### config.mk
export PLATFORM = asap7
export DESIGN_NAME = pipe_stall_ctrl
export DESIGN_NICKNAME = d
export VERILOG_FILES = /design/src/rtl/pipe_stall_ctrl.sv
export SDC_FILE = /design/constraint.sdc
export NUM_CORES = 1
export LEC_CHECK = 0
export ABC_AREA = 0
export ABC_CLOCK_PERIOD_IN_PS = 230
export BUFFER_PORTS_ARGS = -buffer_cell BUFx3_ASAP7_75t_R
export CAP_MARGIN = 20
export CORE_AREA = 1.2 1.2 5.3 5.5
export CORNER = BC
export CTS_CLUSTER_SIZE = 14
export DETAILED_ROUTE_END_ITERATION = 6
export DIE_AREA = 0 0 6.5 6.7
export PLACE_DENSITY = 0.71
export SYNTH_ARGS = -nofsm -noshare
export SYNTH_HDL_FRONTEND = slang
export SYNTH_SLANG_ARGS = --single-unit
### constraint.sdc
# times in ps, capacitances in fF
create_clock -name clk -period 230 [get_ports clk]
set_input_delay 46 -clock clk [delete_from_list [all_inputs] [get_ports clk]]
set_output_delay 46 -clock clk [all_outputs]
set_load 10 [all_outputs]
### src/rtl/pipe_stall_ctrl.sv
// Pipeline stall/flush controller: load-use, branch, memory-wait and multiply/divide-wait handling.
// Optional stall cycle counter is enabled by defining STALL_CNT_EN.
module pipe_stall_ctrl #(
    parameter int CNT_W = 16
) (
    input  logic             clk,
    input  logic             rst,
    input  logic             lu_hazard,
    input  logic             br_taken,
    input  logic             mem_req,
    input  logic             mem_ready,
    input  logic             mdu_start,
    input  logic             mdu_done,
    output logic             stall_pc,
    output logic             stall_ifid,
    output logic             stall_idex,
    output logic             stall_exmem,
    output logic             flush_ifid,
    output logic             flush_idex,
    output logic             flush_exmem,
    output logic             bubble_memwb,
    output logic [1:0]       state,
    output logic [CNT_W-1:0] stall_cnt
);

    localparam logic [1:0] RUN      = 2'b00;
    localparam logic [1:0] MEM_WAIT = 2'b01;
    localparam logic [1:0] MDU_WAIT = 2'b10;

    logic [1:0] state_q;
    logic [1:0] state_d;
    logic       mdu_pend;
    logic       pend_d;
    logic       mem_miss;
    logic [7:0] ctrl;

    localparam logic [7:0] CTRL_MEM = 8'b1111_0001;
    localparam logic [7:0] CTRL_MDU = 8'b1110_0010;
    localparam logic [7:0] CTRL_BR  = 8'b0000_1100;
    localparam logic [7:0] CTRL_LU  = 8'b1100_0100;

    assign mem_miss = mem_req & ~mem_ready;

    always_comb begin
        ctrl    = 8'b0;
        state_d = RUN;
        pend_d  = mdu_pend;
        case (state_q)
            MEM_WAIT: begin
                // A completion seen during the miss is absorbed here so the exit skips MDU_WAIT.
                if (mdu_done) begin
                    pend_d = 1'b0;
                end
                if (!mem_ready) begin
                    ctrl    = CTRL_MEM;
                    state_d = MEM_WAIT;
                end else begin
                    state_d = pend_d ? MDU_WAIT : RUN;
                end
            end
            MDU_WAIT: begin
                if (mdu_done) begin
                    pend_d  = 1'b0;
                    state_d = RUN;
                end else if (mem_miss) begin
                    ctrl    = CTRL_MEM;
                    state_d = MEM_WAIT;
                end else begin
                    ctrl    = CTRL_MDU;
                    state_d = MDU_WAIT;
                end
            end
            default: begin
                if (mem_miss) begin
                    ctrl    = CTRL_MEM;
                    state_d = MEM_WAIT;
                end else if (mdu_start) begin
                    ctrl    = CTRL_MDU;
                    pend_d  = 1'b1;
                    state_d = MDU_WAIT;
                end else if (br_taken) begin
                    ctrl    = CTRL_BR;
                end else if (lu_hazard) begin
                    ctrl    = CTRL_LU;
                end
            end
        endcase
    end

    always_ff @(posedge clk or posedge rst) begin
        if (rst) begin
            state_q  <= RUN;
            mdu_pend <= 1'b0;
        end else begin
            state_q  <= state_d;
            mdu_pend <= pend_d;
        end
    end

    // Reset masks the combinational controls so nothing leaks out while rst is high.
    assign {stall_pc, stall_ifid, stall_idex, stall_exmem,
            flush_ifid, flush_idex, flush_exmem, bubble_memwb} = rst ? 8'b0 : ctrl;
    assign state = state_q;

`ifdef STALL_CNT_EN
    always_ff @(posedge clk or posedge rst) begin
        if (rst) begin
            stall_cnt <= '0;
        end else if (stall_pc && (stall_cnt != {CNT_W{1'b1}})) begin
            stall_cnt <= stall_cnt + 1'b1;
        end
    end
`else
    assign stall_cnt = '0;
`endif

endmodule

Word-level counts from Yosys, hierarchy flattened
Cells that the tools add are included.
{"block": "word_totals", "reg_bits": 3, "latchBits": 0, "ram_bits": 0, "romBits": 0, "word_cells": 30, "memories": 0}
{"block": "classes", "addsub": 0, "n_mul": 0, "div_mod_pow": 0, "magnitude_cmp": 0, "eq_ne": 3, "shifts": 0, "muxes": 21, "bitwise": 2, "reduce_logical": 2}
{"operator": "8-bit two-way mux", "n": 7}
{"operator": "8-bit case mux with 2 select lines", "n": 1}
{"operator": "2-bit two-way mux", "n": 6}
{"operator": "5-bit two-way mux", "n": 1}
{"operator": "1-bit two-way mux", "n": 4}
{"operator": "2-bit case mux with 2 select lines", "n": 1}
{"operator": "3-bit by 1-bit != test with 1-bit output, second input constant", "n": 1}
{"operator": "3-bit nonzero test", "n": 1}
{"operator": "2-bit by 1-bit equality test with 1-bit output, second input constant", "n": 1}
{"operator": "2-bit equality test, second input constant", "n": 1}
{"operator": "1-bit case mux with 2 select lines", "n": 1}
{"operator": "2-bit AND reduction", "n": 1}
{"operator": "1-bit AND", "n": 1}
{"operator": "1-bit inverter", "n": 1}

Depth between registers and ports, before layout
Gate-level depths: netlist (run 1).
{"block": "depth", "word_depth": 6, "depth_mapped": 6}

Worst setup path after synthesis (run 1)
OpenSTA, ideal clock, no wires.
{"block": "synth_timing", "kind": "register to output", "startpoint": "register state_q[1], in the netlist state[1]", "endpoint": "output port stall_pc", "arrival_time_ps": 196.4, "slack_ps": -12.4, "stages_incl_launch_ff": 5, "path_buffers": 1, "cell_sequence": "DFFASRHQNx1 INVx1 AOI21x1 AOI21x1 BUFx2"}
{"block": "synth_between", "elab_chain_len": 3, "elab_cells_between_ends": 4, "cone_classes": "eq/ne: 2; mux: 2"}
{"item": "from (decl)", "line": "30", "source": "logic [1:0] state_q;"}
{"item": "from (signal assigned)", "line": "95", "source": "state_q <= state_d;"}
{"item": "2-bit equality test or 2-bit by 1-bit equality test with 1-bit output (tied branches)", "line": "48", "source": "case (state_q)"}
{"item": "8-bit case mux with 2 select lines *", "line": "48"}
{"item": "8-bit two-way mux *", "line": "102", "source": "flush_ifid, flush_idex, flush_exmem, bubble_memwb} = rst ? 8'b0 : ctrl;"}
{"item": "to (decl)", "line": "14", "source": "output logic stall_pc,"}
Every way passes the cells marked *; elsewhere a longest branch is shown, timed or not.

Worst setup path in the final report (run 1)
{"block": "layout_timing", "startpoint": "register state_q[0], in the netlist state[0]", "endpoint": "output port flush_exmem"}
{"block": "layout_between", "elab_chain_len": 3, "elab_cells_between_ends": 4, "cone_classes": "eq/ne: 2; mux: 2"}
{"item": "2-bit equality test or 2-bit by 1-bit equality test with 1-bit output (tied branches)", "line": "48"}
{"item": "8-bit case mux with 2 select lines *", "line": "48"}
{"item": "8-bit two-way mux *", "line": "102"}
{"item": "to (decl)", "line": "20", "source": "output logic flush_exmem,"}
Marks and branches as above.

==> results of run 1 <==
## cell usage after synthesis (all sizes together)
cell type	instances
AO21	3
INV	8
OR5	1
TIELO	1
AND2	3
OA21	1
XNOR2	1
OA211	1
AOI21	4
AOI22	1
BUF	20
TIEHI	1
MAJ	1
DFFASRHQN	3
NAND2	3
AND3	2
AND4	1
AOI211	1
AO22	1
## per-stage QoR
step	setup WS [ps]	cells	hold slack, ps	util [%]
2_1_floorplan	2.18	74	43.8	-
3_3_place_gp	33.7	101	52.0	45.2
3_5_place_dp	30.8	101	51.1	45.2
4_1_cts	3.06	105	27.7	46.9
5_1_grt	5.96	106	28.0	47.8
6_report	12.1	106	28.6	47.8
## repair_timing
item                                    in CTS  in global routing
endpoints found under the setup margin       0                  4
gates resized for setup                      0                  0
endpoints found under the hold margin        0                  0
setup buffers                                0                  1
## kinds of logic after synthesis
logic type | Yosys count
other | 2
DFF | 3
xor gates and xnor gates | 1
buffers and inverters | 28
AOI/OAI and AO/OA | 12
and+or+nand+nor | 10
adders and majority gates | 1
## registers in the layout, indices dropped and copies added (netlist names)
name,count
state,2
mdu_pend,1
## cell type report
type	instances	area [um^2]	area share [%]
sequential	3	1.14	14.5
clock buffer	4	0.292	3.72
timing repair buffer	18	1.63	20.8
tap	30	0.875	11.2
tie	19	0.831	10.6
multi-input combinational	24	2.67	34.0
inverter	8	0.408	5.20
## power by group through the flow
stage	Clock (mW)	Combinational (mW)	Sequential, mW
global route	0.0364	0.107	0.0277
floorplan	0	0.0918	0.0282
detailed placement	0	0.0998	0.0287
CTS	0.0342	0.0999	0.0287
finish	0.0331	0.103	0.0273
global placement	0	0.0997	0.0288
## final timing paths
check	startpoint	end	slack [ps]	depth (start not counted)
setup / recovery	state[0]	flush_exmem	12	6
hold / removal	rst	state[1]	29	2
setup reg to reg	state[0]	state[1]	101	5
hold reg to reg	mdu_pend	mdu_pend	52	2
max in group asynchronous	rst	mdu_pend	189	2
min in group clk	mem_req	state[1]	32	2
## routing by layer
layer / part of all wire [%] / vias to the layer above / GRT usage, %
M7: 0 / - / 0
M6: 0 / 0 / 0
M5: 15 / 0 / 2.78
M4: 19 / 19 / 3.98
M3: 34 / 47 / 5.26
M2: 32 / 227 / 6.42
M1: - / 183 / -
==> results.txt, run 1 <==
Peak VDD IR: 4.66 mV
initial drt markers: 1
Post-Syn Area: 5.88 um^2
Placed Area: 7.41 um^2
power density over the cells: 20900 nW/um^2
GP Congestion: 0.452
CP bufs+invs: 2
share of cells above drive strength 1: 42.1%
grt ovf: 0
final wirelength: 124 um
Yosys Warn Count: 1
Yosys reg bits: 3
Max Clk Rate: 4590 MHz
largest net degree at the start of global routing: 8
switching pwr: 86.5 uW
Max-slew headroom: 87.2%
Final Max Slew Viols: 0
post-synthesis simple-gate area fraction: 16.6%
Die X: 6.50 um
antenna diode count: 0
setup TNS: 0 ps
most common cell after layout, fill and taps aside: BUFx3
die height: 6.70 um
CP Class: reg2out
XOR/XNOR Fraction of Synth Area: 2.73%
dpl hpwl: 110 um
crit end category: output port
WL/cell: 1.17 um
Via-to-Cell Ratio: 4.49
clk sinks: 3
clock buffer depth: 2
sequential area share after synthesis: 19.4%
worst slew pin tran: 41.1 ps
status: finished, final reports clean
fin nets: 85
CTS Hold Buffers Added: 0
CTS tree: built
Power Internal: 77.2 uW
final setup fails: 0
Tot GR Track Use: 3.62%
vias in the first global route: 479
area growth from synthesis to layout: 33.5%
routed vias: 476
PortBufs: 17
CP required: 184 ps
area share of the largest cell type after synthesis: 22.3%
Leak: 3.87 nW
period utilisation layout: 94.7%
H-tree Lvls: 1
TritonCTS Buffers: 3
Final Critical Period: 218 ps
Compound-Gate Fraction of Synth Area: 23.8%
# DRC: 0
most frequent cells in the layout: BUFx3 (17), TIELOx1 (16), INVx1 (5), AOI21x1 (4), BUFx2 (4)
Mapped Cells: 57
Gate power share: 63.1%
total core area: 16.4 um^2
CP Max Fanout: 6
sw frac: 52.8%
Yosys top cell by area: BUFx2
max cap viols: 0
Worst Setup Start Kind: flip-flop
synth unique cells: 22
Final Hold Viols: 0
critical path arrival: 172 ps
unrepaired setup endpoints after global routing: no
WL M4: 23 um
Synth area leaders: BUFx2 (22%), DFFASRHQNx1 (19%), AOI21x1 (7.9%), BUFx6f (5.0%), AO21x1 (4.5%)
Clock Power Share: 20.2%
number of core rows: 15
Final Cell Area: 7.84 um^2
CP max-delay cell: DFFASRHQNx1
slowest stage delay, CP: 41 ps
sequential share of power: 16.7%
clock skew: 0.893 ps
M2 wire length: 40 um
die area: 43.6 um^2
CP cell instances: BUFx6f > AND2x2 > AO21x1 > AOI21x1 > AOI211x1 > BUFx3
first-pass GRT wire length: 191 um
Top delay family on crit path: compound AO/OA/AOI/OAI gates
Starting Density: 35.8%
FILL cells: 99
syn_area_per_cell: 0.103 um^2
clock root buffer: BUFx2
combinational family with the most area after synthesis: buffers and inverters
number of top-level pins: 34
worst skew pair latency: 25 ps
fraction of the mapped netlist area in adder cells: 2.23%
HP Class: in2async
post-route ant nets: 0
drt pass-1 iters: 2
M3 WL: 42 um
clk slew on worst S/H paths: 7 ps
Pwr Total: 164 uW
Note: power is estimated with default switching activity, not from simulation.
==> inputs of run 2 (changes only) <==
--- a/config.mk
+++ b/config.mk
@@ -15,6 +15,7 @@
 export DETAILED_ROUTE_END_ITERATION = 6
 export DIE_AREA = 0 0 6.5 6.7
 export PLACE_DENSITY = 0.71
+export SLEW_MARGIN = 10
 export SYNTH_ARGS = -nofsm -noshare
 export SYNTH_HDL_FRONTEND = slang
 export SYNTH_SLANG_ARGS = --single-unit
==> constraint.sdc (replaced) <==
# times in ps, capacitances in fF
create_clock -name clk -period 230 [get_ports clk]
set_input_delay 34.5 -clock clk [delete_from_list [all_inputs] [get_ports clk]]
set_output_delay 34.5 -clock clk [all_outputs]
set_load 10 [all_outputs]
==> run 2 against run 1 <==
Against the previous run:
- via count is 2.7% higher
- sequential power is 6% higher
- setup slack gained 2.1 ps
- total power down 1.4%
- final cell count decreased by 0.94%
- design area is 2.0% lower
- combinational power about the same
- clock power barely moved
- register-to-register slack got worse by 7 ps
- global-route usage barely moved
- first-iteration DRC count down 100%
- largest cell class unchanged
- highest routed layer unchanged
==> results.txt, run 2 (synthesized netlist as in run 1, its figures left out) <==
status: finished, final reports clean
Pwr Total: 161 uW (-1.4%)
Setup Fix Bufs, Post-CTS: 0 (unchanged)
M3 WL: 45 um (+7.1%)
H-tree Lvls: 1 (unchanged)
die height: 6.70 um (unchanged)
period utilisation layout: 93.8% (-0.92 points)
CP required: 196 ps (+12 ps)
PortBufs: 17 (unchanged)
worst skew pair latency: 25 ps (about the same)
largest net degree at the start of global routing: 8 (unchanged)
number of core rows: 15 (unchanged)
Worst Setup SP: state[0]
dpl cells: 101 (unchanged)
CP Max Fanout: 6 (unchanged)
Via-to-Cell Ratio: 4.66 (+3.7%)
Worst Setup Start Kind: flip-flop
critical path arrival: 181 ps (+9 ps)
Final Core Density: 46.8% (-0.98 points)
Largest register FFs: 2 (unchanged)
number of top-level pins: 34 (unchanged)
most common cell after layout, fill and taps aside: BUFx3
clock root buffer: BUFx2
Final Max Slew Viols: 0 (unchanged)
R2R cell count: 4 (-1)
Peak VDD IR: 4.74 mV (+1.8%)
clk sinks: 3 (unchanged)
Max-slew headroom: 85.2% (-1.9 points)
TritonCTS Buffers: 3 (unchanged)
clock skew: 1.14 ps (+0.245 ps)
Die X: 6.50 um (unchanged)
FILL cells: 104 (+5.1%)
pre-CTS WS: 42.4 ps (+11.6 ps)
dpl hpwl: 108 um (-1.9%)
Worst R2R Start: state[0]
HP Class: in2async
Non-Filler Instances: 105 (-0.94%)
flop2flop setup slack: 95 ps (-7 ps)
most frequent cells in the layout: BUFx3 (17), TIELOx1 (16), INVx1 (5), AOI21x1 (4), BUFx2 (4)
WL/cell: 1.19 um (+1.8%)
grt ovf: 0 (unchanged)
worst r2r dst: state[1]
# DRC: 0 (unchanged)
max cap viols: 0 (unchanged)
post-route ant nets: 0 (unchanged)
Final Hold Viols: 0 (unchanged)
fin nets: 84 (-1.2%)
Leak: 3.66 nW (-5.2%)
PostCTS Resize Cnt: 0 (unchanged)
Max Clk Rate: 4630 MHz (+0.98%)
GP Congestion: 0.465 (+3.0%)
vias in the first global route: 476 (-0.63%)
clk slew on worst S/H paths: 7 ps (about the same)
clock buffer depth: 2 (unchanged)
Starting Density: 35.8% (unchanged)
routed vias: 489 (+2.7%)
antenna diode count: 0 (unchanged)
drt pass-1 iters: 1 (-1)
share of cells above drive strength 1: 41.3% (-0.77 points)
Final Critical Period: 216 ps (-2.12 ps)
worst slew pin tran: 47.3 ps (+6.18 ps)
M2 wire length: 38 um (-5.0%)
crit end category: output port
area growth from synthesis to layout: 30.8%
WL M4: 21 um (-8.7%)
CP Class: reg2out
initial drt markers: 0 (-1)
die area: 43.6 um^2 (unchanged)
CTS Hold Buffers Added: 0 (unchanged)
first-pass GRT wire length: 189 um (-1.0%)
Tot GR Track Use: 3.57% (-0.049 points)
unrepaired setup endpoints after global routing: no
power density over the cells: 21000 nW/um^2 (+0.65%)
final wirelength: 125 um (+0.81%)
CTS tree: built
setup TNS: 0 ps (unchanged)
final setup fails: 0 (unchanged)
setup slack after layout: 14.2 ps (+2.12 ps)
total core area: 16.4 um^2 (unchanged)
-- run 2: changes by cell type in the layout (fill, tap and decap cells not counted), sizes merged --
cell,delta
BUF,-1
-- run 2: worst max-delay path, stage by stage (launching register included) --
cell	delay, ps
DFFASRHQNx1	57
AND2x2	25
AO21x1	17
AOI21x1	19
AOI21x1	14
BUFx3	23
-- run 2: how the worst max path moves through the flow --
stage                 end  slack (ps)  depth (start not counted)
2_1_floorplan    stall_pc           2                          5
3_3_place_gp     stall_pc          43                          5
3_5_place_dp   stall_ifid          42                          5
4_1_cts        stall_ifid          15                          5
5_1_grt          stall_pc           9                          5
6_report       stall_ifid          14                          5
-- run 2: area by class of cell --
| type | count | area (um^2) | area share, % |
|---|---|---|---|
| clock buffers | 4 | 0.292 | 3.80 |
| inverters | 8 | 0.394 | 5.12 |
| multi-input cells | 24 | 2.67 | 34.7 |
| flip-flops and latches | 3 | 1.14 | 14.8 |
| well taps | 30 | 0.875 | 11.4 |
| tie cells | 19 | 0.831 | 10.8 |
| repair buffers | 17 | 1.49 | 19.4 |
-- run 2: per-layer routing --
layer	GRT usage (%)	vias up	part of all wire (%)
M7	0	-	0
M6	0	0	0
M5	3.29	0	15
M4	3.69	21	17
M3	5.49	41	36
M2	5.75	246	30
M1	-	181	-
-- run 2: power by group --
part | switching (mW) | internal [mW]
clock network | 0.0103 | 0.0227
registers | 0.00584 | 0.0231
logic | 0.0699 | 0.0297
-- run 2: through the flow --
step           instance area [um^2]  hold slack [ps]
4_1_cts                        7.68             16.2
6_report                       7.68             16.3
2_1_floorplan                  6.63             32.3
3_3_place_gp                   7.39             46.7
5_1_grt                        7.68             15.4
3_5_place_dp                   7.39             46.9
==> inputs of run 3 (changes only) <==
--- a/config.mk
+++ b/config.mk
@@ -15,6 +15,7 @@
 export DETAILED_ROUTE_END_ITERATION = 6
 export DIE_AREA = 0 0 6.5 6.7
 export PLACE_DENSITY = 0.71
+export REMOVE_ABC_BUFFERS = 1
 export SLEW_MARGIN = 10
 export SYNTH_ARGS = -nofsm -noshare
 export SYNTH_HDL_FRONTEND = slang
==> run 3 against run 2 <==
Against the previous run:
- combinational power about the same
- total power barely moved
- core utilization fell by 0.089 points
- sequential power fell by 2%
- global-route usage up 0.17 points
- sequential cell count stayed put
- hold slack worse by 0.34 ps
- setup slack improved by 0.21 ps
- die area did not move
- critical path type unchanged
- critical endpoint is now stall_pc
- highest routed layer unchanged
==> results.txt, run 3 (synthesized netlist as in run 1, its figures left out) <==
HP Class: in2async
clock buffer depth: 2 (unchanged)
Via-to-Cell Ratio: 4.66 (unchanged)
TritonCTS Buffers: 3 (unchanged)
power density over the cells: 21000 nW/um^2 (+0.17%)
initial drt markers: 0 (unchanged)
final setup fails: 0 (unchanged)
period utilisation layout: 93.7% (about the same)
pre-CTS WS: 41.8 ps (-0.629 ps)
die area: 43.6 um^2 (unchanged)
antenna diode count: 0 (unchanged)
clock skew: 1.21 ps (+0.0742 ps)
Final Max Slew Viols: 0 (unchanged)
number of top-level pins: 34 (unchanged)
max cap viols: 0 (unchanged)
Final Critical Period: 216 ps (-0.208 ps)
area growth from synthesis to layout: 30.5%
CP Max Fanout: 6 (unchanged)
clk slew on worst S/H paths: 8 ps (about the same)
worst skew pair latency: 26 ps (about the same)
critical path arrival: 181 ps (about the same)
Max-slew headroom: 85.7% (+0.46 points)
CP max-delay cell: DFFASRHQNx1
Leak: 3.65 nW (-0.37%)
Worst Setup Start Kind: flip-flop
clk sinks: 3 (unchanged)
H-tree Lvls: 1 (unchanged)
FILL cells: 110 (+5.8%)
post-route ant nets: 0 (unchanged)
dpl hpwl: 106 um (-1.8%)
total core area: 16.4 um^2 (unchanged)
GP Congestion: 0.460 (-1.3%)
routed vias: 489 (unchanged)
first-pass GRT wire length: 193 um (+2.1%)
Max Clk Rate: 4640 MHz (about the same)
CP cell instances: AND2x2 > AO21x1 > AOI21x1 > AOI21x1 > BUFx3
CTS Hold Buffers Added: 0 (unchanged)
most common cell after layout, fill and taps aside: BUFx3
drt pass-1 iters: 1 (unchanged)
crit end category: output port
Starting Density: 35.8% (unchanged)
setup TNS: 0 ps (unchanged)
Setup Fix Bufs, Post-CTS: 0 (unchanged)
final wirelength: 120 um (-4.0%)
Final Hold Viols: 0 (unchanged)
CTS tree: built
status: finished, final reports clean
slowest stage delay, CP: 56 ps (about the same)
share of cells above drive strength 1: 40.0% (-1.3 points)
fin nets: 84 (unchanged)
clock root buffer: BUFx2
CP most frequent cell: AOI21x1
die height: 6.70 um (unchanged)
Tot GR Track Use: 3.74% (+0.17 points)
PostCTS Resize Cnt: 0 (unchanged)
CP required: 196 ps (about the same)
Die X: 6.50 um (unchanged)
number of core rows: 15 (unchanged)
grt ovf: 0 (unchanged)
CP Class: reg2out
worst slew pin tran: 45.8 ps (-1.49 ps)
largest net degree at the start of global routing: 8 (unchanged)
Peak VDD IR: 3.47 mV (-27%)
unrepaired setup endpoints after global routing: no
most frequent cells in the layout: BUFx3 (17), TIELOx1 (16), INVx1 (6), AOI21x1 (4), BUFx2 (4)
WL/cell: 1.14 um (-4.0%)
# DRC: 0 (unchanged)
PortBufs: 17 (unchanged)
vias in the first global route: 475 (-0.21%)
Largest register FFs: 2 (unchanged)
setup slack after layout: 14.4 ps (+0.208 ps)
-- run 3: changes by cell type in the layout (fill, tap and decap cells not counted) --
cell / before / now
INVx2: 3 / 2
INVx1: 5 / 6
-- run 3: through the flow --
step / instance area [um^2] / power (mW) / util, % / cells / hold WS (ps)
2_1_floorplan: 5.02 / 0.108 / - / 54 / 29.6
3_5_place_dp: 7.38 / 0.128 / 45.0 / 101 / 47.0
4_1_cts: 7.67 / 0.162 / 46.8 / 105 / 15.9
6_report: 7.67 / 0.161 / 46.8 / 105 / 16.0
5_1_grt: 7.67 / 0.167 / 46.8 / 105 / 16.1
3_3_place_gp: 7.38 / 0.128 / 45.0 / 101 / 46.8
-- run 3: area by class of cell --
class                           instances  area [um^2]  share of cell area (%)
Clock buffer                            4        0.292                    3.80
Inverter                                8        0.379                    4.94
Sequential cell                         3         1.14                    14.8
Tap cell                               30        0.875                    11.4
Timing Repair Buffer                   17         1.49                    19.4
Tie cell                               19        0.831                    10.8
Multi-Input combinational cell         24         2.67                    34.8
-- run 3: power breakdown --
part           internal, mW  switching [mW]
registers            0.0231         0.00540
clock network        0.0227          0.0110
logic                0.0295          0.0697
-- run 3: routing by layer --
metal	wire, um	global-route usage [%]	vias to the layer above	part of all wire [%]
M2	35	6.00	245	29
M6	0	0	0	0
M7	0	0	-	0
M3	44	5.64	43	37
M4	20	2.52	20	17
M1	-	-	181	-
M5	20	5.04	0	17
-- run 3: critical path: cells and delay by family, from the launching register on --
kind	cells	cell delay, ps
buf+inv	1	23
simple gates	1	24
flops	1	56
compound gates	3	49
-- run 3: final timing paths --
check                      slack, ps  cells past startpoint     start        to
max                               14                      5  state[0]  stall_pc
min                               16                      2       rst  state[1]
max reg2reg                       96                      4  state[0]  state[1]
min reg2reg                       55                      2  mdu_pend  mdu_pend
max in group asynchronous        202                      2       rst  state[0]
min in group clk                  20                      2   mem_req  state[1]
